$ cat src/rtl/signed_mult_pkg.sv
// ============================================================================
// Module  : signed_mult_pkg
// Brief   : Shared types and constants for the signed_mult_arb block.
// Revision: 1.0
// ============================================================================
`default_nettype none

package signed_mult_pkg;

    localparam int DEF_WIDTH = 3;

    localparam logic CLIENT0 = 1'b0;
    localparam logic CLIENT1 = 1'b1;

    typedef enum logic [1:0] {
        IDLE = 2'd0,
        ACC  = 2'd1,
        NEG  = 2'd2,
        DONE = 2'd3
    } state_t;

endpackage

`default_nettype wire

$ cat src/rtl/signed_mult_arb_if.sv
// ============================================================================
// Module  : signed_mult_arb_if
// Brief   : Two-client request/grant bus plus the product return path.
// Revision: 1.0
// ============================================================================
`default_nettype none

interface signed_mult_arb_if
    import signed_mult_pkg::*;
#(
    parameter int N = DEF_WIDTH
);
    logic           req0;
    logic [N-1:0]   a0;
    logic [N-1:0]   b0;
    logic           req1;
    logic [N-1:0]   a1;
    logic [N-1:0]   b1;
    logic           gnt0;
    logic           gnt1;
    logic           busy;
    logic           done;
    logic           done_id;
    logic [2*N-1:0] product;

    modport master (
        output req0, a0, b0, req1, a1, b1,
        input  gnt0, gnt1, busy, done, done_id, product
    );

    modport slave (
        input  req0, a0, b0, req1, a1, b1,
        output gnt0, gnt1, busy, done, done_id, product
    );

endinterface

`default_nettype wire

$ cat src/rtl/signed_mult_pp.sv
// ============================================================================
// Module  : signed_mult_pp
// Brief   : Combinational sign-extended, shifted, optionally negated partial product.
// Revision: 1.0
// ============================================================================
`default_nettype none

module signed_mult_pp
    import signed_mult_pkg::*;
#(
    parameter int N = DEF_WIDTH
) (
    input  wire logic [N-1:0]         i_op_a,
    input  wire logic                 i_bit,
    input  wire logic [$clog2(N)-1:0] i_shift,
    input  wire logic                 i_neg,
    output logic      [2*N-1:0]       o_term
);

    logic [N-1:0]   w_masked;
    logic [2*N-1:0] w_ext;
    logic [2*N-1:0] w_signed;

    assign w_masked = i_op_a & {N{i_bit}};
    assign w_ext    = {{N{w_masked[N-1]}}, w_masked};
    // Negate after widening so the most negative operand flips to a positive value
    assign w_signed = i_neg ? (-w_ext) : w_ext;
    assign o_term   = w_signed << i_shift;

endmodule

`default_nettype wire

$ cat src/rtl/signed_mult_arb.sv
// ============================================================================
// Module  : signed_mult_arb
// Brief   : Round-robin arbiter sequencing two clients onto one shift-add signed multiplier.
// Revision: 1.0
// ============================================================================
`default_nettype none

module signed_mult_arb
    import signed_mult_pkg::*;
#(
    parameter int N = DEF_WIDTH
) (
    input  wire logic          clk,
    input  wire logic          rst,
    signed_mult_arb_if.slave   bus
);

    localparam int             CW         = $clog2(N);
    localparam logic [CW-1:0]  C_LAST_ACC = CW'(N - 2);
    localparam logic [CW-1:0]  C_MSB      = CW'(N - 1);

    state_t          r_state,   w_state_nxt;
    logic [2*N-1:0]  r_acc,     w_acc_nxt;
    logic [CW-1:0]   r_cnt,     w_cnt_nxt;
    logic [N-1:0]    r_op_a,    w_op_a_nxt;
    logic [N-1:0]    r_op_b,    w_op_b_nxt;
    logic            r_cur_id,  w_cur_id_nxt;
    logic            r_last_id, w_last_id_nxt;
    logic            r_gnt0,    w_gnt0_nxt;
    logic            r_gnt1,    w_gnt1_nxt;
    logic [2*N-1:0]  r_product, w_product_nxt;

    logic            w_win;
    logic            w_pp_bit;
    logic [CW-1:0]   w_pp_shift;
    logic            w_pp_neg;
    logic [2*N-1:0]  w_pp_term;

    // Client 1 wins when alone, or on a tie when client 0 was served last
    assign w_win = bus.req1 & (~bus.req0 | (r_last_id == CLIENT0));

    signed_mult_pp #(.N(N)) u_pp (
        .i_op_a  (r_op_a),
        .i_bit   (w_pp_bit),
        .i_shift (w_pp_shift),
        .i_neg   (w_pp_neg),
        .o_term  (w_pp_term)
    );

    always_ff @(posedge clk) begin
        if (rst) begin
            r_state   <= IDLE;
            r_acc     <= '0;
            r_cnt     <= '0;
            r_op_a    <= '0;
            r_op_b    <= '0;
            r_cur_id  <= CLIENT0;
            r_last_id <= CLIENT1;
            r_gnt0    <= 1'b0;
            r_gnt1    <= 1'b0;
            r_product <= '0;
        end else begin
            r_state   <= w_state_nxt;
            r_acc     <= w_acc_nxt;
            r_cnt     <= w_cnt_nxt;
            r_op_a    <= w_op_a_nxt;
            r_op_b    <= w_op_b_nxt;
            r_cur_id  <= w_cur_id_nxt;
            r_last_id <= w_last_id_nxt;
            r_gnt0    <= w_gnt0_nxt;
            r_gnt1    <= w_gnt1_nxt;
            r_product <= w_product_nxt;
        end
    end

    always_comb begin
        w_state_nxt   = r_state;
        w_acc_nxt     = r_acc;
        w_cnt_nxt     = r_cnt;
        w_op_a_nxt    = r_op_a;
        w_op_b_nxt    = r_op_b;
        w_cur_id_nxt  = r_cur_id;
        w_last_id_nxt = r_last_id;
        w_gnt0_nxt    = 1'b0;
        w_gnt1_nxt    = 1'b0;
        w_product_nxt = r_product;
        w_pp_bit      = 1'b0;
        w_pp_shift    = r_cnt;
        w_pp_neg      = 1'b0;

        case (r_state)
            IDLE: begin
                if (bus.req0 || bus.req1) begin
                    w_op_a_nxt    = w_win ? bus.a1 : bus.a0;
                    w_op_b_nxt    = w_win ? bus.b1 : bus.b0;
                    w_cur_id_nxt  = w_win;
                    w_last_id_nxt = w_win;
                    w_gnt0_nxt    = ~w_win;
                    w_gnt1_nxt    = w_win;
                    w_acc_nxt     = '0;
                    w_cnt_nxt     = '0;
                    w_state_nxt   = ACC;
                end
            end
            ACC: begin
                w_pp_bit  = r_op_b[r_cnt];
                w_acc_nxt = r_acc + w_pp_term;
                w_cnt_nxt = r_cnt + 1'b1;
                if (r_cnt == C_LAST_ACC) begin
                    w_state_nxt = NEG;
                end
            end
            NEG: begin
                // Operand MSB carries weight -2^(N-1), hence the subtract step
                w_pp_bit      = r_op_b[N-1];
                w_pp_shift    = C_MSB;
                w_pp_neg      = 1'b1;
                w_acc_nxt     = r_acc + w_pp_term;
                w_product_nxt = w_acc_nxt;
                w_state_nxt   = DONE;
            end
            DONE: begin
                w_state_nxt = IDLE;
            end
            default: begin
                w_state_nxt = IDLE;
            end
        endcase
    end

    assign bus.gnt0    = r_gnt0;
    assign bus.gnt1    = r_gnt1;
    assign bus.busy    = (r_state != IDLE);
    assign bus.done    = (r_state == DONE);
    assign bus.done_id = (r_state == DONE) & r_cur_id;
    assign bus.product = r_product;

endmodule

`default_nettype wire

$ cat src/flat_wrapper.sv
// flat-port wrapper written by rule: the top's interface ports become plain ports
module signed_mult_arb_flat import signed_mult_pkg::*;
#(
    parameter int N = DEF_WIDTH
)
  (clk, rst, bus_req0, bus_a0, bus_b0, bus_req1, bus_a1, bus_b1, bus_gnt0, bus_gnt1, bus_busy, bus_done, bus_done_id, bus_product);
  signed_mult_arb_if #(.N(N)) bus_i ();
  input  wire logic clk;
  input  wire logic rst;
  input wire logic [$bits(bus_i.req0)-1:0] bus_req0;
  input wire logic [$bits(bus_i.a0)-1:0] bus_a0;
  input wire logic [$bits(bus_i.b0)-1:0] bus_b0;
  input wire logic [$bits(bus_i.req1)-1:0] bus_req1;
  input wire logic [$bits(bus_i.a1)-1:0] bus_a1;
  input wire logic [$bits(bus_i.b1)-1:0] bus_b1;
  output wire logic [$bits(bus_i.gnt0)-1:0] bus_gnt0;
  output wire logic [$bits(bus_i.gnt1)-1:0] bus_gnt1;
  output wire logic [$bits(bus_i.busy)-1:0] bus_busy;
  output wire logic [$bits(bus_i.done)-1:0] bus_done;
  output wire logic [$bits(bus_i.done_id)-1:0] bus_done_id;
  output wire logic [$bits(bus_i.product)-1:0] bus_product;
  assign bus_i.req0 = bus_req0;
  assign bus_i.a0 = bus_a0;
  assign bus_i.b0 = bus_b0;
  assign bus_i.req1 = bus_req1;
  assign bus_i.a1 = bus_a1;
  assign bus_i.b1 = bus_b1;
  assign bus_gnt0 = bus_i.gnt0;
  assign bus_gnt1 = bus_i.gnt1;
  assign bus_busy = bus_i.busy;
  assign bus_done = bus_i.done;
  assign bus_done_id = bus_i.done_id;
  assign bus_product = bus_i.product;
  signed_mult_arb #(.N(N)) u_core (.clk(clk), .rst(rst), .bus(bus_i));
endmodule
$ cat config.mk
export PLATFORM = asap7
export DESIGN_NAME = signed_mult_arb_flat
export DESIGN_NICKNAME = d
export VERILOG_FILES = /design/src/rtl/signed_mult_pkg.sv /design/src/rtl/signed_mult_arb_if.sv /design/src/rtl/signed_mult_pp.sv /design/src/rtl/signed_mult_arb.sv /design/src/flat_wrapper.sv
export SDC_FILE = /design/constraint.sdc
export NUM_CORES = 1
export LEC_CHECK = 0
export BUFFER_PORTS_ARGS = -buffer_cell BUFx3_ASAP7_75t_R
export CORE_MARGIN = 1
export CORE_UTILIZATION = 55
export CORNER = BC
export CTS_CLUSTER_SIZE = 30
export DETAILED_ROUTE_END_ITERATION = 6
export PLACE_DENSITY_LB_ADDON = 0.08
export SETUP_SLACK_MARGIN = 50.0
export SYNTH_ARGS = -nofsm -noshare
export SYNTH_HDL_FRONTEND = slang
export SYNTH_SLANG_ARGS = --single-unit
$ cat constraint.sdc
# times in ps, capacitances in fF
create_clock -name clk -period 410 [get_ports clk]
set_input_delay 0 -clock clk [delete_from_list [all_inputs] [get_ports clk]]
set_output_delay 0 -clock clk [all_outputs]
set_load 5 [all_outputs]
### After elaboration in Yosys (flattened, before gate mapping)

Index checks and enable logic that the tools add are counted.

| storage, ports and cells | value |
|---|---|
| register bits | 26 |
| output and inout bits | 11 |
| word-level logic and storage cells | 56 |

| cells by class | value |
|---|---|
| $add $sub $neg | 3 |
| order comparisons | 1 |
| equal/unequal tests | 6 |
| shift-type cells | 1 |
| multiplexer cells | 15 |
| bitwise gates (word level) | 9 |
| reductions and logical operators | 11 |

Operators by type and width:

| cell | count |
|---|---|
| $mux W6 | 2 |
| $pmux W6 S2 | 1 |
| $mux W2 | 4 |
| $pmux W2 S4 | 1 |
| $reduce_and A2 Y1 | 4 |
| $add A6 B6 Y6 | 1 |
| $mux W3 | 2 |
| $neg A6 Y6 | 1 |
| $reduce_bool A2 Y1 | 3 |
| $shl A6 B2 Y6 | 1 |
| $not A1 Y1 | 5 |
| $eq A2 B1 Y1 const B | 2 |
| $eq A2 B2 Y1 const B | 2 |
| $ne A2 B1 Y1 const B | 2 |
| $pmux W2 S2 | 1 |
| $and A3 B3 Y3 | 1 |
| $lt A2 B3 Y1 const B | 1 |
| $reduce_or A3 Y1 | 1 |
| $add A2 B1 Y2 const B | 1 |
| $and A1 B1 Y1 | 2 |
| $bmux W1 S2 | 1 |
| $logic_not A2 Y1 | 1 |
| $mux W1 | 2 |
| $pmux W1 S2 | 1 |
| other kinds (3) | 3 |

### Longest topological paths before layout

Gate-level depths: netlist of the first run.

| depth | value |
|---|---|
| depth in word-level cells | 9 |
| depth in mapped cells | 13 |
| depth with buffers taken out | 12 |

### Hierarchy

Synthesis of the first run repeated with hierarchy kept, for this count alone.

| unflattened totals | value |
|---|---|
| cell total of the unflattened synthesis | 226 |
| area, all modules | 26.886 µm² |

Modules (own cells, without submodules):

| module | times used | cells an instance | area each (µm²) |
|---|---|---|---|
| signed_mult_arb | 1 | 192 | 23.678 |
| signed_mult_pp | 1 | 34 | 3.208 |

### Worst setup path after synthesis of the first run

No wires, ideal clock.

| timing | value |
|---|---|
| path type | register -> register |
| start point | register u_core.r_cnt[0] |
| end point | register u_core.r_product[5] (netlist: u_core.bus.product[5]) |
| arrival | 334.8 ps |
| data required time | 394.8 ps |
| setup slack | 60.0 ps |
| cell stages (with the launch flop) | 14 |
| path buffers | 1 |
| clock period less this slack | 350.0 ps |
| path through | DFFHQNx1 AND2x2 AO21x1 OR3x1 BUFx4f NAND2x1 INVx1 OR5x1 FAx1 FAx1 AO221x1 AND4x1 NOR3x1 OA31x2 |

| between the ends | value |
|---|---|
| word-level cells in the longest chain between the ends | 8 |

Ends and longest elaborated chain:

| element | line | RTL |
|---|---|---|
| start: declaration | signed_mult_arb.sv:24 | `logic [CW-1:0] r_cnt, w_cnt_nxt;` |
| start signal: assignment | signed_mult_arb.sv:65 | `r_cnt <= w_cnt_nxt;` |
| $bmux W1 S2 | signed_mult_arb.sv:106 | `w_pp_bit = r_op_b[r_cnt];` |
| $mux W1 (implied by the code) | signed_mult_arb.sv:106 |  |
| $pmux W1 S2 | signed_mult_arb.sv:91 | `case (r_state)` |
| $and A3 B3 Y3 | signed_mult_pp.sv:24 | `assign w_masked = i_op_a & {N{i_bit}};` |
| $neg A6 Y6 | signed_mult_pp.sv:27 | `assign w_signed = i_neg ? (-w_ext) : w_ext;` |
| $mux W6 | signed_mult_pp.sv:27 |  |
| $shl A6 B2 Y6 * | signed_mult_pp.sv:28 | `assign o_term = w_signed << i_shift;` |
| $add A6 B6 Y6 * | signed_mult_arb.sv:118 | `w_acc_nxt = r_acc + w_pp_term;` |
| end signal: assignment | signed_mult_arb.sv:72 | `r_product <= w_product_nxt;` |
| end: declaration | signed_mult_arb.sv:31 | `logic [2*N-1:0] r_product, w_product_nxt;` |

Every way passes the cells marked *; elsewhere a longest branch is shown, timed or not. The select of a mux whose other input is x is not followed.
A chain may end at the register's enable or synchronous reset.

### Worst setup path after layout of the first run

Same ends and word-level chain as after synthesis.

==> run summary, run 1 <==
The site row count came out at 24. The final standard cell area without fillers is 30.0 um^2. Among all flip-flop cells after synthesis, the most frequent one is DFFHQNx1_ASAP7_75t_R. The die is 8.77 um wide. The register-to-register setup slack came out at 62 ps. The count of unresolved DRC violations after routing is 0.

The maximum fanout count along the critical path came out at 8. The flow ran to the end, and the final reports show no timing, DRC or antenna violations. The worst hold path belongs to the class in2reg. The worst setup path is launched from a flop. The max-cap check violation count is 0.

The post-route minimum period came out at 348 ps. The library cell used most frequently in the layout, excluding fill and tap cells, is BUFx3_ASAP7_75t_R. In this run the mean area of a mapped cell was 0.122 um^2.

CTS built an H-tree with a depth of 1. The leakage power total is 20.0 nW. The clock-pin slew on the worst setup and hold paths came out at 36 ps. Clock tree synthesis found a total of 26 sinks. The share of synthesized area in the top cell type comes to 30.1%. The final-report setup violation count is 0.

Synthesis instantiated 44 different standard cells from the library. The detailed-route via count is 1,946. The library cells used most frequently in the layout, excluding fill and tap cells, are BUFx3_ASAP7_75t_R, INVx1_ASAP7_75t_R, DFFHQNx1_ASAP7_75t_R.

Setup repair after global routing left no endpoint under its margin. The pin slew with the least headroom to its limit came out at 89.5 ps. The routed length per placed instance came out at 1.68 um.

The timing-limited maximum frequency is 2880 MHz. The first-pass iteration count of the detailed router is 4. After routing, the total negative slack on setup checks comes to 0 ps. The post-detailed-routing wire length is 497 um. The maximum clock path buffer count is 2. The count of synthesis-stage warnings from yosys came out at 1. The total overflow left after global routing is 0. The final layout contains 266 nets. After technology mapping, the gate count stands at 206. The worst-case IR drop observed on VDD is 2.04 mV.

Measured on the finished design, the core utilization comes to 69.2%. The violation count after the first detailed-route iteration is 61. The completed layout was analyzed and its total power is 242 uW.

The worst endpoint required time came out at 440 ps. The number of pins with negative max-slew slack in the final report was 0. The initial utilization of the core area, before any placement, comes to 58.0%. The arrival time of the worst setup path is 378 ps. The number of diodes added for antenna fixing came out at 0.

The register bit count reported by yosys came out at 26. The async set-or-reset flop fraction in the synthesized netlist is 0%. The number of global-route vias before repair is 1,897. The critical path in this run is classified as reg2reg.

The global-route wire length before repair is 832 um. The aggregate global-route resource usage came out at 8.26%. Headroom to the max-slew limit came out at 72.0%. The setup slack after layout is 62.2 ps. The placed instances occupy a cell area of 28.2 um^2. The wire-length estimate of the detail-placed layout is 374 um. The fraction of the yosys area taken by sequential cells is 30.1%. The post-synth design cell area came out at 25.2 um^2. The congestion estimate from routability-driven global placement came to 0.511. The area added between synthesis and finish came out at 19.2%. The remaining number of nets flagged by the antenna check after routing came out at 0. In the routed layout, each cell is associated on average with a via count of 6.60. The tree is rooted in a BUFx2_ASAP7_75t_R. Yosys attributes the largest share of cell area to DFFHQNx1_ASAP7_75t_R, OA211x2_ASAP7_75t_R, AO21x1_ASAP7_75t_R, AND2x2_ASAP7_75t_R, INVx1_ASAP7_75t_R. The post-route clock period utilization came out at 84.8%.

The floorplan step defined a core boundary enclosing 43.4 um^2. The pin count of the biggest net entering global routing came out at 17. Counting every net in the synthesized netlist gives 224. The hold violation total from the final report came out at 0. Cells with a size suffix above 1 make up 45.7% of the layout. The clock tree skew after final layout is 3.93 ps. STA classifies the critical path endpoint as a flop. Counting the buffers created by CTS gives 3. TritonCTS built the clock tree. The clock latency on the worst-skew pair is 39 ps. The number of buffer cells added on primary ports is 26. DFFHQNx1_ASAP7_75t_R takes more of the synthesized area than any other cell. The die boundary height is 8.77 um.

Power spread over the standard cell area amounts to 8060 nW/um^2. The minimum setup slack after placement came out at 30.3 ps. Pin placement for this block handled 27 I/O pins. The floorplan step defined a die boundary enclosing 76.8 um^2.
## flip-flops by register name, summed over array words and instances, names as in the netlist
signal	flops
u_core.bus.product	6
u_core.r_acc	6
u_core.r_op_a	3
u_core.r_op_b	3
u_core.r_cnt	2
u_core.r_state	2
u_core.bus.gnt0	1
u_core.bus.gnt1	1
u_core.r_cur_id	1
u_core.r_last_id	1
## synth_stat cells (4+ instances only)
| cell | number |
|---|---|
| AND2x2_ASAP7_75t_R | 15 |
| AND3x1_ASAP7_75t_R | 6 |
| AO21x1_ASAP7_75t_R | 16 |
| AO221x1_ASAP7_75t_R | 4 |
| DFFHQNx1_ASAP7_75t_R | 26 |
| INVx1_ASAP7_75t_R | 29 |
| NAND2x1_ASAP7_75t_R | 14 |
| NOR2x1_ASAP7_75t_R | 6 |
| OA211x2_ASAP7_75t_R | 13 |
| OA21x2_ASAP7_75t_R | 10 |
| OR3x1_ASAP7_75t_R | 10 |
## where the power goes
group	internal (mW)	switching, mW
Combinational	0.0419	0.0431
Clock	0.0116	0.0317
Sequential	0.106	0.00703
Total	0.160	0.0818
## logic make-up after synthesis
family	synth area share, %
DFF	30.1
buffers and inverters	9.26
and+or+nand+nor	25.0
AOI/OAI and AO/OA	29.6
xor gates and xnor gates	3.88
adders and majority gates	2.14
## per-layer routing
layer / GRT usage, % / vias up / wire length [um]
M6: 0 / 0 / 0
M7: 0 / - / 0
M2: 17.6 / 1047 / 191
M4: 2.31 / 14 / 41
M3: 17.7 / 94 / 252
M5: 2.08 / 0 / 12
M1: - / 791 / -
## layout make-up
cell class	count	area [um^2]
flip-flops and latches	26	7.61
inverters	33	1.55
multi-input cells	139	15.3
clock inverters	1	0.0729
repair buffers	45	3.83
well taps	48	1.40
fillers	245	13.4
clock buffers	3	0.219
## timing repair
action,4_1_cts,5_1_grt
setup buffers,4,2
gates resized for setup,2,1
pin swaps,1,0
hold buffers,11,0
hold endpoints to repair,15,0
setup endpoints to repair,4,2
## per-stage QoR
| step | std cells | hold slack, ps |
|---|---|---|
| final | 295 | 0.476 |
| after global routing | 295 | 2.21 |
| after CTS | 293 | 0.172 |
| after detailed placement | 274 | 17.3 |
| after global placement | 274 | 17.4 |
| after floorplan | 206 | 12.4 |
## final timing paths
| path | to | startpoint | cells past startpoint |
|---|---|---|---|
| max | u_core.bus.product[5] | u_core.r_cnt[0] | 12 |
| min reg2reg | u_core.r_acc[0] | u_core.r_acc[0] | 2 |
| max reg2reg | u_core.bus.product[5] | u_core.r_cnt[0] | 12 |
| min | u_core.r_cnt[0] | rst | 4 |
## worst max-delay path: stages, from the launching register on
cell and delay (ps):
DFFHQNx2_ASAP7_75t_R 56, AND2x2_ASAP7_75t_R 21, AO21x1_ASAP7_75t_R 15, OR3x1_ASAP7_75t_R 39
NAND2x2_ASAP7_75t_R 25, INVx1_ASAP7_75t_R 8, OR5x1_ASAP7_75t_R 36, FAx1_ASAP7_75t_R 30
FAx1_ASAP7_75t_R 26, AO221x1_ASAP7_75t_R 28, AND4x1_ASAP7_75t_R 21, NOR3x1_ASAP7_75t_R 13
OA31x2_ASAP7_75t_R 20
(Power assumes the default switching activity.)
==> inputs of run 2 (changes only) <==
--- a/config.mk
+++ b/config.mk
@@ -5,9 +5,10 @@
 export SDC_FILE = /design/constraint.sdc
 export NUM_CORES = 1
 export LEC_CHECK = 0
+export ABC_AREA = 1
 export BUFFER_PORTS_ARGS = -buffer_cell BUFx3_ASAP7_75t_R
 export CORE_MARGIN = 1
-export CORE_UTILIZATION = 55
+export CORE_UTILIZATION = 52
 export CORNER = BC
 export CTS_CLUSTER_SIZE = 30
 export DETAILED_ROUTE_END_ITERATION = 6
==> constraint.sdc (replaced) <==
# times in ps, capacitances in fF
create_clock -name clk -period 309 [get_ports clk]
set_input_delay 0 -clock clk [delete_from_list [all_inputs] [get_ports clk]]
set_output_delay 0 -clock clk [all_outputs]
set_load 5 [all_outputs]
==> run summary, run 2 <==
The remaining number of nets flagged by the antenna check after routing is 0 (unchanged). The overall die area came out at 84.1 um^2 (+9.4%). The number of cells on the worst reg-to-reg path is 14 (+2).

The clock root buffer master is BUFx2_ASAP7_75t_R. Setup repair after global routing could not meet its margin everywhere. The maximum fanout count along the critical path is 5 (-3). The number of diodes added for antenna fixing came out at 0 (unchanged). The total power draw was 466 uW (+93%). The kind of capture point of the worst setup path is a flop.

In this run the worst hold path is classified as in2reg. The worst register-to-register path begins at u_core.r_state[0]. The detailed-route via count came out at 2,058 (+5.8%). The worst endpoint required time came to 341 ps (-99 ps). The pin count of the biggest net entering global routing came out at 19 (+2). Of all cell types, the one taking the most synthesized area is DFFHQNx1_ASAP7_75t_R. The number of fillers in the final layout came out at 302 (+23%).

The count of synthesis-stage warnings from yosys came to 1 (unchanged). The half-perimeter wire length after placement is 384 um (+2.8%). The final-report setup violation count came to 0 (unchanged). The fraction of the yosys area taken by sequential cells is 28.4% (-1.7 points). The number of buffer cells added on primary ports is 26 (unchanged).

The number of pins with negative max-slew slack in the final report is 0 (unchanged). The number of buffers inserted during clock tree synthesis is 3 (unchanged). The fraction of final layout cells with drive strength greater than 1 is 47.1% (+1.3 points). The register bit count reported by yosys is 26 (unchanged). The top-area cell type share of the netlist area came to 28.4% (-1.7 points).

The number of global-route vias before repair is 2,068 (+9.0%). The delay of the slowest cell on the worst path is 52 ps (-3 ps). The violation count after the first detailed-route iteration came to 7 (-89%).

By area the synthesized netlist is led by DFFHQNx1_ASAP7_75t_R, AOI21x1_ASAP7_75t_R, OA21x2_ASAP7_75t_R, OAI21x1_ASAP7_75t_R, NAND2x1_ASAP7_75t_R. The worst-case headroom to the max-slew limit is 70.5% (-1.5 points). The maximum clock path buffer count is 2 (unchanged).

The clock tree skew after final layout is 3.52 ps (-0.406 ps). The clock-pin slew on the worst setup and hold paths is 34 ps (-2 ps). The timing-limited maximum frequency was 3450 MHz (+20%).

The critical path goes through INVx4 -> NOR2x2 -> NOR2x2 -> INVx3 -> NAND2x2 -> NAND2x2 -> NAND2x1 -> OR4x1 -> FAx1 -> FAx1 -> INVx1 -> BUFx3 -> XOR2x1 -> AO22x2. The clock latency on the worst-skew pair was 38 ps (about the same). The register-to-register setup slack is 19 ps (-43 ps). The worst setup path is launched from a flop.

Compared with the post-synthesis result, the final layout area differs by 27.3%. The die boundary height came out at 9.17 um (+4.6%). The area of the placeable core is 50.0 um^2 (+15%). The final core utilization is 68.0% (-1.1 points). The post-route minimum period came out at 290 ps (-58.2 ps). The most numerous cell in the Yosys netlist is INVx1_ASAP7_75t_R. The post-synthesis area per instance came out at 0.119 um^2 (-2.4%). The site row count is 26 (+8.3%). The die width is 9.17 um (+4.6%). The largest voltage drop on the vdd net came out at 3.08 mV (+51%). The arrival time of the worst setup path is 322 ps (-57 ps). The run finished with clean final reports.

The pin slew with the least headroom to its limit came to 94.4 ps (+4.95 ps). The power per cell area came out at 13,700 nW/um^2 (+70%). The aggregate global-route resource usage is 7.66% (-0.59 points). The cell count of the worst hold path is 5 (+1). The leakage power total came out at 22.5 nW (+13%). The routed length per placed instance is 1.46 um (-13%). The worst min-delay path endpoint is u_core.r_state[0]. The layout net count is 312 (+17%). The number of primary I/O pins came out at 27 (unchanged). The predominant post-synthesis flop cell is DFFHQNx1_ASAP7_75t_R.

The async set-or-reset flop fraction in the synthesized netlist is 0% (unchanged). The hold violation total from the final report is 0 (unchanged). The count of unresolved DRC violations after routing is 0 (unchanged).

The final estimated routing congestion in global placement came out at 0.530 (+3.7%). The post-detailed-routing wire length came out at 504 um (+1.4%). The post-synthesis instance total was 224 (+8.7%). The post-route setup TNS is 0 ps (unchanged).

The worst register-to-register path ends at u_core.r_acc[3]. The global-route wire length before repair is 854 um (+2.6%). The post-synth design cell area was 26.7 um^2 (+6.1%).

The worst setup path is of the reg2reg kind. The first-pass iteration count of the detailed router came out at 3 (-1). Leaving out fill and tap cells, the most frequent cell in the layout is BUFx3_ASAP7_75t_R. The count of clock tree sinks came out at 26 (unchanged). Counting instances in the post-synthesis netlist gives the leading cell types as INVx1_ASAP7_75t_R, DFFHQNx1_ASAP7_75t_R, AOI21x1_ASAP7_75t_R, NAND2x1_ASAP7_75t_R, OA21x2_ASAP7_75t_R. The largest individual stage delay along the critical path comes from the cell DFFHQNx2_ASAP7_75t_R. The hold path startpoint is bus_req0. In the layout the commonest cells are BUFx3_ASAP7_75t_R, INVx1_ASAP7_75t_R, BUFx2_ASAP7_75t_R. The remaining global-route overflow came out at 0 (unchanged).

The post-route clock period utilization came out at 93.7% (+8.9 points). The max-cap check violation count came out at 0 (unchanged). The number of distinct standard cells referenced by the synthesized netlist is 31 (-30%). The initial core utilization is 53.4% (-4.6 points).

The number of nets produced by synthesis came out at 242 (+8.0%). The TritonCTS clock tree is built. The ratio of routed vias to standard cells came out at 5.97 (-9.6%). The H-tree depth reported by CTS is 1 (unchanged).
==> run 2: cells by family after synthesis <==
family	synth area share (%)
AOI/OAI and AO/OA	31.5
and+or+nand+nor	25.0
buffers and inverters	11.1
DFF	28.4
xor gates and xnor gates	2.45
adders and majority gates	1.53
==> run 2: where the power goes <==
group          switching [mW]  total, mW  internal (mW)  leakage (nW)
logic                   0.129      0.236          0.107          17.9
registers              0.0142      0.168          0.154          4.28
clock network          0.0402     0.0614         0.0211         0.217
==> run 2: area by class of cell <==
type | instances | area (um^2) | area share [%]
multi-input cells | 148 | 16.3 | 48.0
flip-flops and latches | 26 | 7.61 | 22.4
repair buffers | 71 | 6.02 | 17.7
inverters | 44 | 2.20 | 6.47
well taps | 52 | 1.52 | 4.46
clock buffers | 4 | 0.335 | 0.985
==> run 2: repair_timing <==
action	CTS	global route
hold endpoints to repair	13	0
setup buffers	8	5
hold buffers	25	0
endpoints found under the setup margin	8	8
cloned	0	0
pin swaps	10	14
resized for setup	3	1
==> run 2: worst max path at each step <==
| stage | slack, ps | endpoint | depth (start not counted) | from |
|---|---|---|---|---|
| after floorplan | 14 | u_core.bus.product[5] | 16 | u_core.r_state[0] |
| after global placement | 14 | u_core.bus.product[3] | 14 | u_core.r_cnt[0] |
| after detailed placement | 12 | u_core.bus.product[5] | 16 | u_core.r_cnt[0] |
| after CTS | 21 | u_core.bus.product[3] | 14 | u_core.r_state[0] |
| after global routing | 11 | u_core.r_acc[5] | 16 | u_core.r_cnt[0] |
| final | 19 | u_core.r_acc[3] | 14 | u_core.r_state[0] |
==> run 2: worst max-delay path: cells and delay by family, from the launching register on <==
kind	cells	cell delay [ps]
DFF	1	52
AOI/OAI and AO/OA	1	17
xor gates and xnor gates	1	16
adders and majority gates	2	54
and+or+nand+nor	6	87
buffers and inverters	4	53
==> run 2: routing by layer <==
| layer | track usage [%] | wire, um | up-vias |
|---|---|---|---|
| M1 | - | - | 856 |
| M2 | 16.8 | 198 | 1093 |
| M3 | 15.7 | 244 | 92 |
| M4 | 1.82 | 43 | 17 |
| M5 | 2.55 | 18 | 0 |
| M6 | 0 | 0 | 0 |
| M7 | 0 | 0 | - |
==> run 2: metrics by stage <==
| stage | hold slack [ps] | cell area [um^2] | std cells | setup WS, ps |
|---|---|---|---|---|
| final | 3.80 | 34.0 | 345 | 19.4 |
| after CTS | 3.04 | 33.6 | 340 | 21.3 |
| after global placement | 12.8 | 30.6 | 303 | 14.5 |
| after floorplan | 13.5 | 26.9 | 224 | 14.4 |
| after detailed placement | 12.8 | 30.6 | 303 | 11.8 |
| after global routing | 2.76 | 34.0 | 345 | 11.0 |
==> inputs of run 3 (changes only) <==
--- a/config.mk
+++ b/config.mk
@@ -7,8 +7,9 @@
 export LEC_CHECK = 0
 export ABC_AREA = 1
 export BUFFER_PORTS_ARGS = -buffer_cell BUFx3_ASAP7_75t_R
+export CORE_ASPECT_RATIO = 1.5
 export CORE_MARGIN = 1
-export CORE_UTILIZATION = 52
+export CORE_UTILIZATION = 55
 export CORNER = BC
 export CTS_CLUSTER_SIZE = 30
 export DETAILED_ROUTE_END_ITERATION = 6
==> constraint.sdc (replaced) <==
# times in ps, capacitances in fF
create_clock -name clk -period 282 [get_ports clk]
set_input_delay 0 -clock clk [delete_from_list [all_inputs] [get_ports clk]]
set_output_delay 0 -clock clk [all_outputs]
set_load 5 [all_outputs]
==> run summary, run 3 (same netlist as run 2, synthesis figures left out) <==
The run finished, with violations left. The final reports fail on negative setup slack. The half-perimeter wire length after placement came out at 412 um (+7.3%). The number of diodes added for antenna fixing is 0 (unchanged).

The number of buffer cells added on primary ports came out at 26 (unchanged). The site row count came to 31 (+19%). The number of buffers inserted during clock tree synthesis is 3 (unchanged). The power per cell area was 14,600 nW/um^2 (+6.7%). The worst endpoint required time came to 313 ps (-28 ps). Leaving out fill and tap cells, the most frequent cells in the layout are BUFx3_ASAP7_75t_R, INVx1_ASAP7_75t_R, BUFx2_ASAP7_75t_R. The number of global-route vias before repair is 2,139 (+3.4%). The post-route minimum period came out at 289 ps (-0.595 ps). The setup slack after layout is -6.96 ps (-26.4 ps). The number of primary I/O pins came out at 27 (unchanged). The timing-limited maximum frequency is 3460 MHz (+0.21%). The largest individual stage delay along the critical path comes from the cell DFFHQNx2_ASAP7_75t_R. The number of pins with negative max-slew slack in the final report came out at 0 (unchanged). The portion of total power attributed to sequential cells is 34.8% (-1.3 points). The count of clock tree sinks came out at 26 (unchanged). The H-tree depth reported by CTS is 1 (unchanged). The leakage power total is 24.2 nW (+8.0%). The first-pass iteration count of the detailed router came out at 4 (+1). The startpoint identified for the worst register-to-register timing path is u_core.r_state[0].

The hold violation total from the final report came out at 0 (unchanged). Setup repair after global routing could not meet its margin everywhere. The TritonCTS clock tree is built.

The arrival time of the worst setup path was 320 ps (-2 ps). The clock tree skew after final layout is 3.89 ps (+0.373 ps). The count of unresolved DRC violations after routing came to 0 (unchanged). The worst setup path is launched from a flop. The pin count of the biggest net entering global routing is 19 (unchanged).

The max-cap check violation count is 0 (unchanged). The layout net count is 330 (+5.8%). The aggregate global-route resource usage is 8.17% (+0.51 points). The overall die area came out at 81.0 um^2 (-3.6%).

The maximum fanout count along the critical path is 4 (-1). The last element of the critical path is u_core.r_acc[5]. The clock-pin slew on the worst setup and hold paths was 35 ps (about the same). The switching power share of the total is 39.3% (-0.078 points). The cell family contributing the most delay on the critical path is compound AO/OA/AOI/OAI gates. The routed length per placed instance is 1.36 um (-7.0%).

The startpoint of the most critical setup path is u_core.r_state[0]. The die boundary height came out at 10.5 um (+15%). The number of cells on the worst reg-to-reg path came out at 16 (+2). The number of buffers and inverters on the critical path came out at 2 (-2).

The post-route clock period utilization is 102% (+8.8 points). Compared with the post-synthesis result, the final layout area differs by 33.7%. The initial core utilization came out at 56.9% (+3.4 points).

The global-route wire length before repair was 862 um (+0.94%). The die width came out at 7.69 um (-16%). The final-report setup violation count came out at 5 (+5).

The cell count after placement came out at 338 (+12%). The number of logic stages on the critical path including buffering came out at 16 (+2). The violation count after the first detailed-route iteration is 21 (+14). The setup path with the least slack is of type reg2reg. The kind of capture point of the worst setup path is a flop. The fraction of final layout cells with drive strength greater than 1 is 49.5% (+2.4 points).

The capture point of the worst reg-to-reg path is u_core.r_acc[5]. The delay of the slowest cell on the worst path was 52 ps (about the same). The post-detailed-routing wire length came to 507 um (+0.60%).

The power dissipated by switching net loads is 205 uW (+12%). The combinational share of power is 53.3% (+2.6 points). The tree is rooted in a BUFx2_ASAP7_75t_R. The remaining global-route overflow came to 0 (unchanged). Among the stages of the critical path, the cell type that occurs most often is AOI21x1_ASAP7_75t_R.

The clock latency on the worst-skew pair is 39 ps (about the same). The worst-case headroom to the max-slew limit is 71.6% (+1.1 points). The post-layout instance count excluding filler cells is 373 (+8.1%). The final estimated routing congestion in global placement came out at 0.523 (-1.4%). The area of the placeable core came out at 47.0 um^2 (-6.1%).

The pin slew with the least headroom to its limit came to 90.9 ps (-3.52 ps). The maximum clock path buffer count is 2 (unchanged). The commonest non-fill, non-tap cell in the layout is BUFx3_ASAP7_75t_R. Walking the worst path, the cells encountered are BUFx3 -> NAND2x2 -> AOI21x1 -> NAND2x2 -> NAND2x1 -> AOI21x1 -> AOI21x1 -> NAND2x1 -> FAx1 -> FAx1 -> INVx1 -> OAI21x1 -> AOI21x1 -> OAI21x1 -> NAND2x2 -> OAI21x1. The detailed-route via count came out at 2,088 (+1.5%).

The remaining number of nets flagged by the antenna check after routing is 0 (unchanged). The register-to-register setup slack is -7 ps (-26 ps). The internal cell power is 317 uW (+12%).

The largest voltage drop on the vdd net came to 6.41 mV (+110%). The ratio of routed vias to standard cells is 5.60 (-6.2%). The final core utilization came to 76.0% (+8.0 points). In this run the worst hold path is classified as in2reg. The clock share of power is 11.9% (-1.3 points).
-- run 3: metrics by stage --
step                power, mW  worst slack [ps]  setup TNS (ps)  cell area, um^2  hold WS, ps
finish                  0.522             -6.96           -29.0             35.7         2.61
detailed placement      0.449             -7.91           -28.7             33.1         12.9
CTS                     0.520             -6.62           -23.6             35.4         1.71
global placement        0.448             -3.89           -12.4             33.1         12.7
global route            0.539             -17.0            -101             35.7         1.92
floorplan               0.385             -12.6           -24.8             26.9         13.5
-- run 3: worst min-delay path by stage --
stage | start | endpoint | cells after the start
floorplan | rst | u_core.r_cnt[1] | 2
finish | bus_req1 | u_core.bus.gnt1 | 4
global route | bus_req1 | u_core.bus.gnt1 | 4
global placement | rst | u_core.r_cur_id | 2
detailed placement | rst | u_core.r_cnt[1] | 2
CTS | bus_req1 | u_core.bus.gnt1 | 4
-- run 3: worst min-delay path: stages --
cell	delay, ps
BUFx2_ASAP7_75t_R	11
BUFx3_ASAP7_75t_R	12
OA21x2_ASAP7_75t_R	17
AND3x1_ASAP7_75t_R	15
-- run 3: final cells by class --
type | instances | area, um^2
inverter | 44 | 2.22
fill | 254 | 11.3
clock buffer | 3 | 0.219
tap | 62 | 1.81
sequential | 26 | 7.60
clock inverter | 1 | 0.0729
timing repair buffer | 89 | 7.54
multi-input combinational | 148 | 16.3
-- run 3: what timing repair did --
action                                 4_1_cts  5_1_grt
resized for setup                            0        2
endpoints found under the hold margin       13        0
setup endpoints to repair                   10       10
setup buffers                                1        3
pin swaps                                    4        8
hold buffers                                27        0
-- run 3: layer usage --
metal / part of all wire (%) / wire length, um / GRT usage, %
M4: 5.1 / 26 / 2.15
M3: 60 / 306 / 20.6
M5: 2.2 / 11 / 1.99
M7: 0 / 0 / 0
M2: 32 / 162 / 13.8
M6: 0 / 0 / 0
-- run 3: power by group through the flow --
stage	sequential, mW	clock (mW)	combinational [mW]
after detailed placement	0.187	0	0.262
final	0.182	0.0620	0.278
after global placement	0.187	0	0.261
after CTS	0.182	0.0631	0.275
after global routing	0.183	0.0664	0.290
after floorplan	0.189	0	0.197
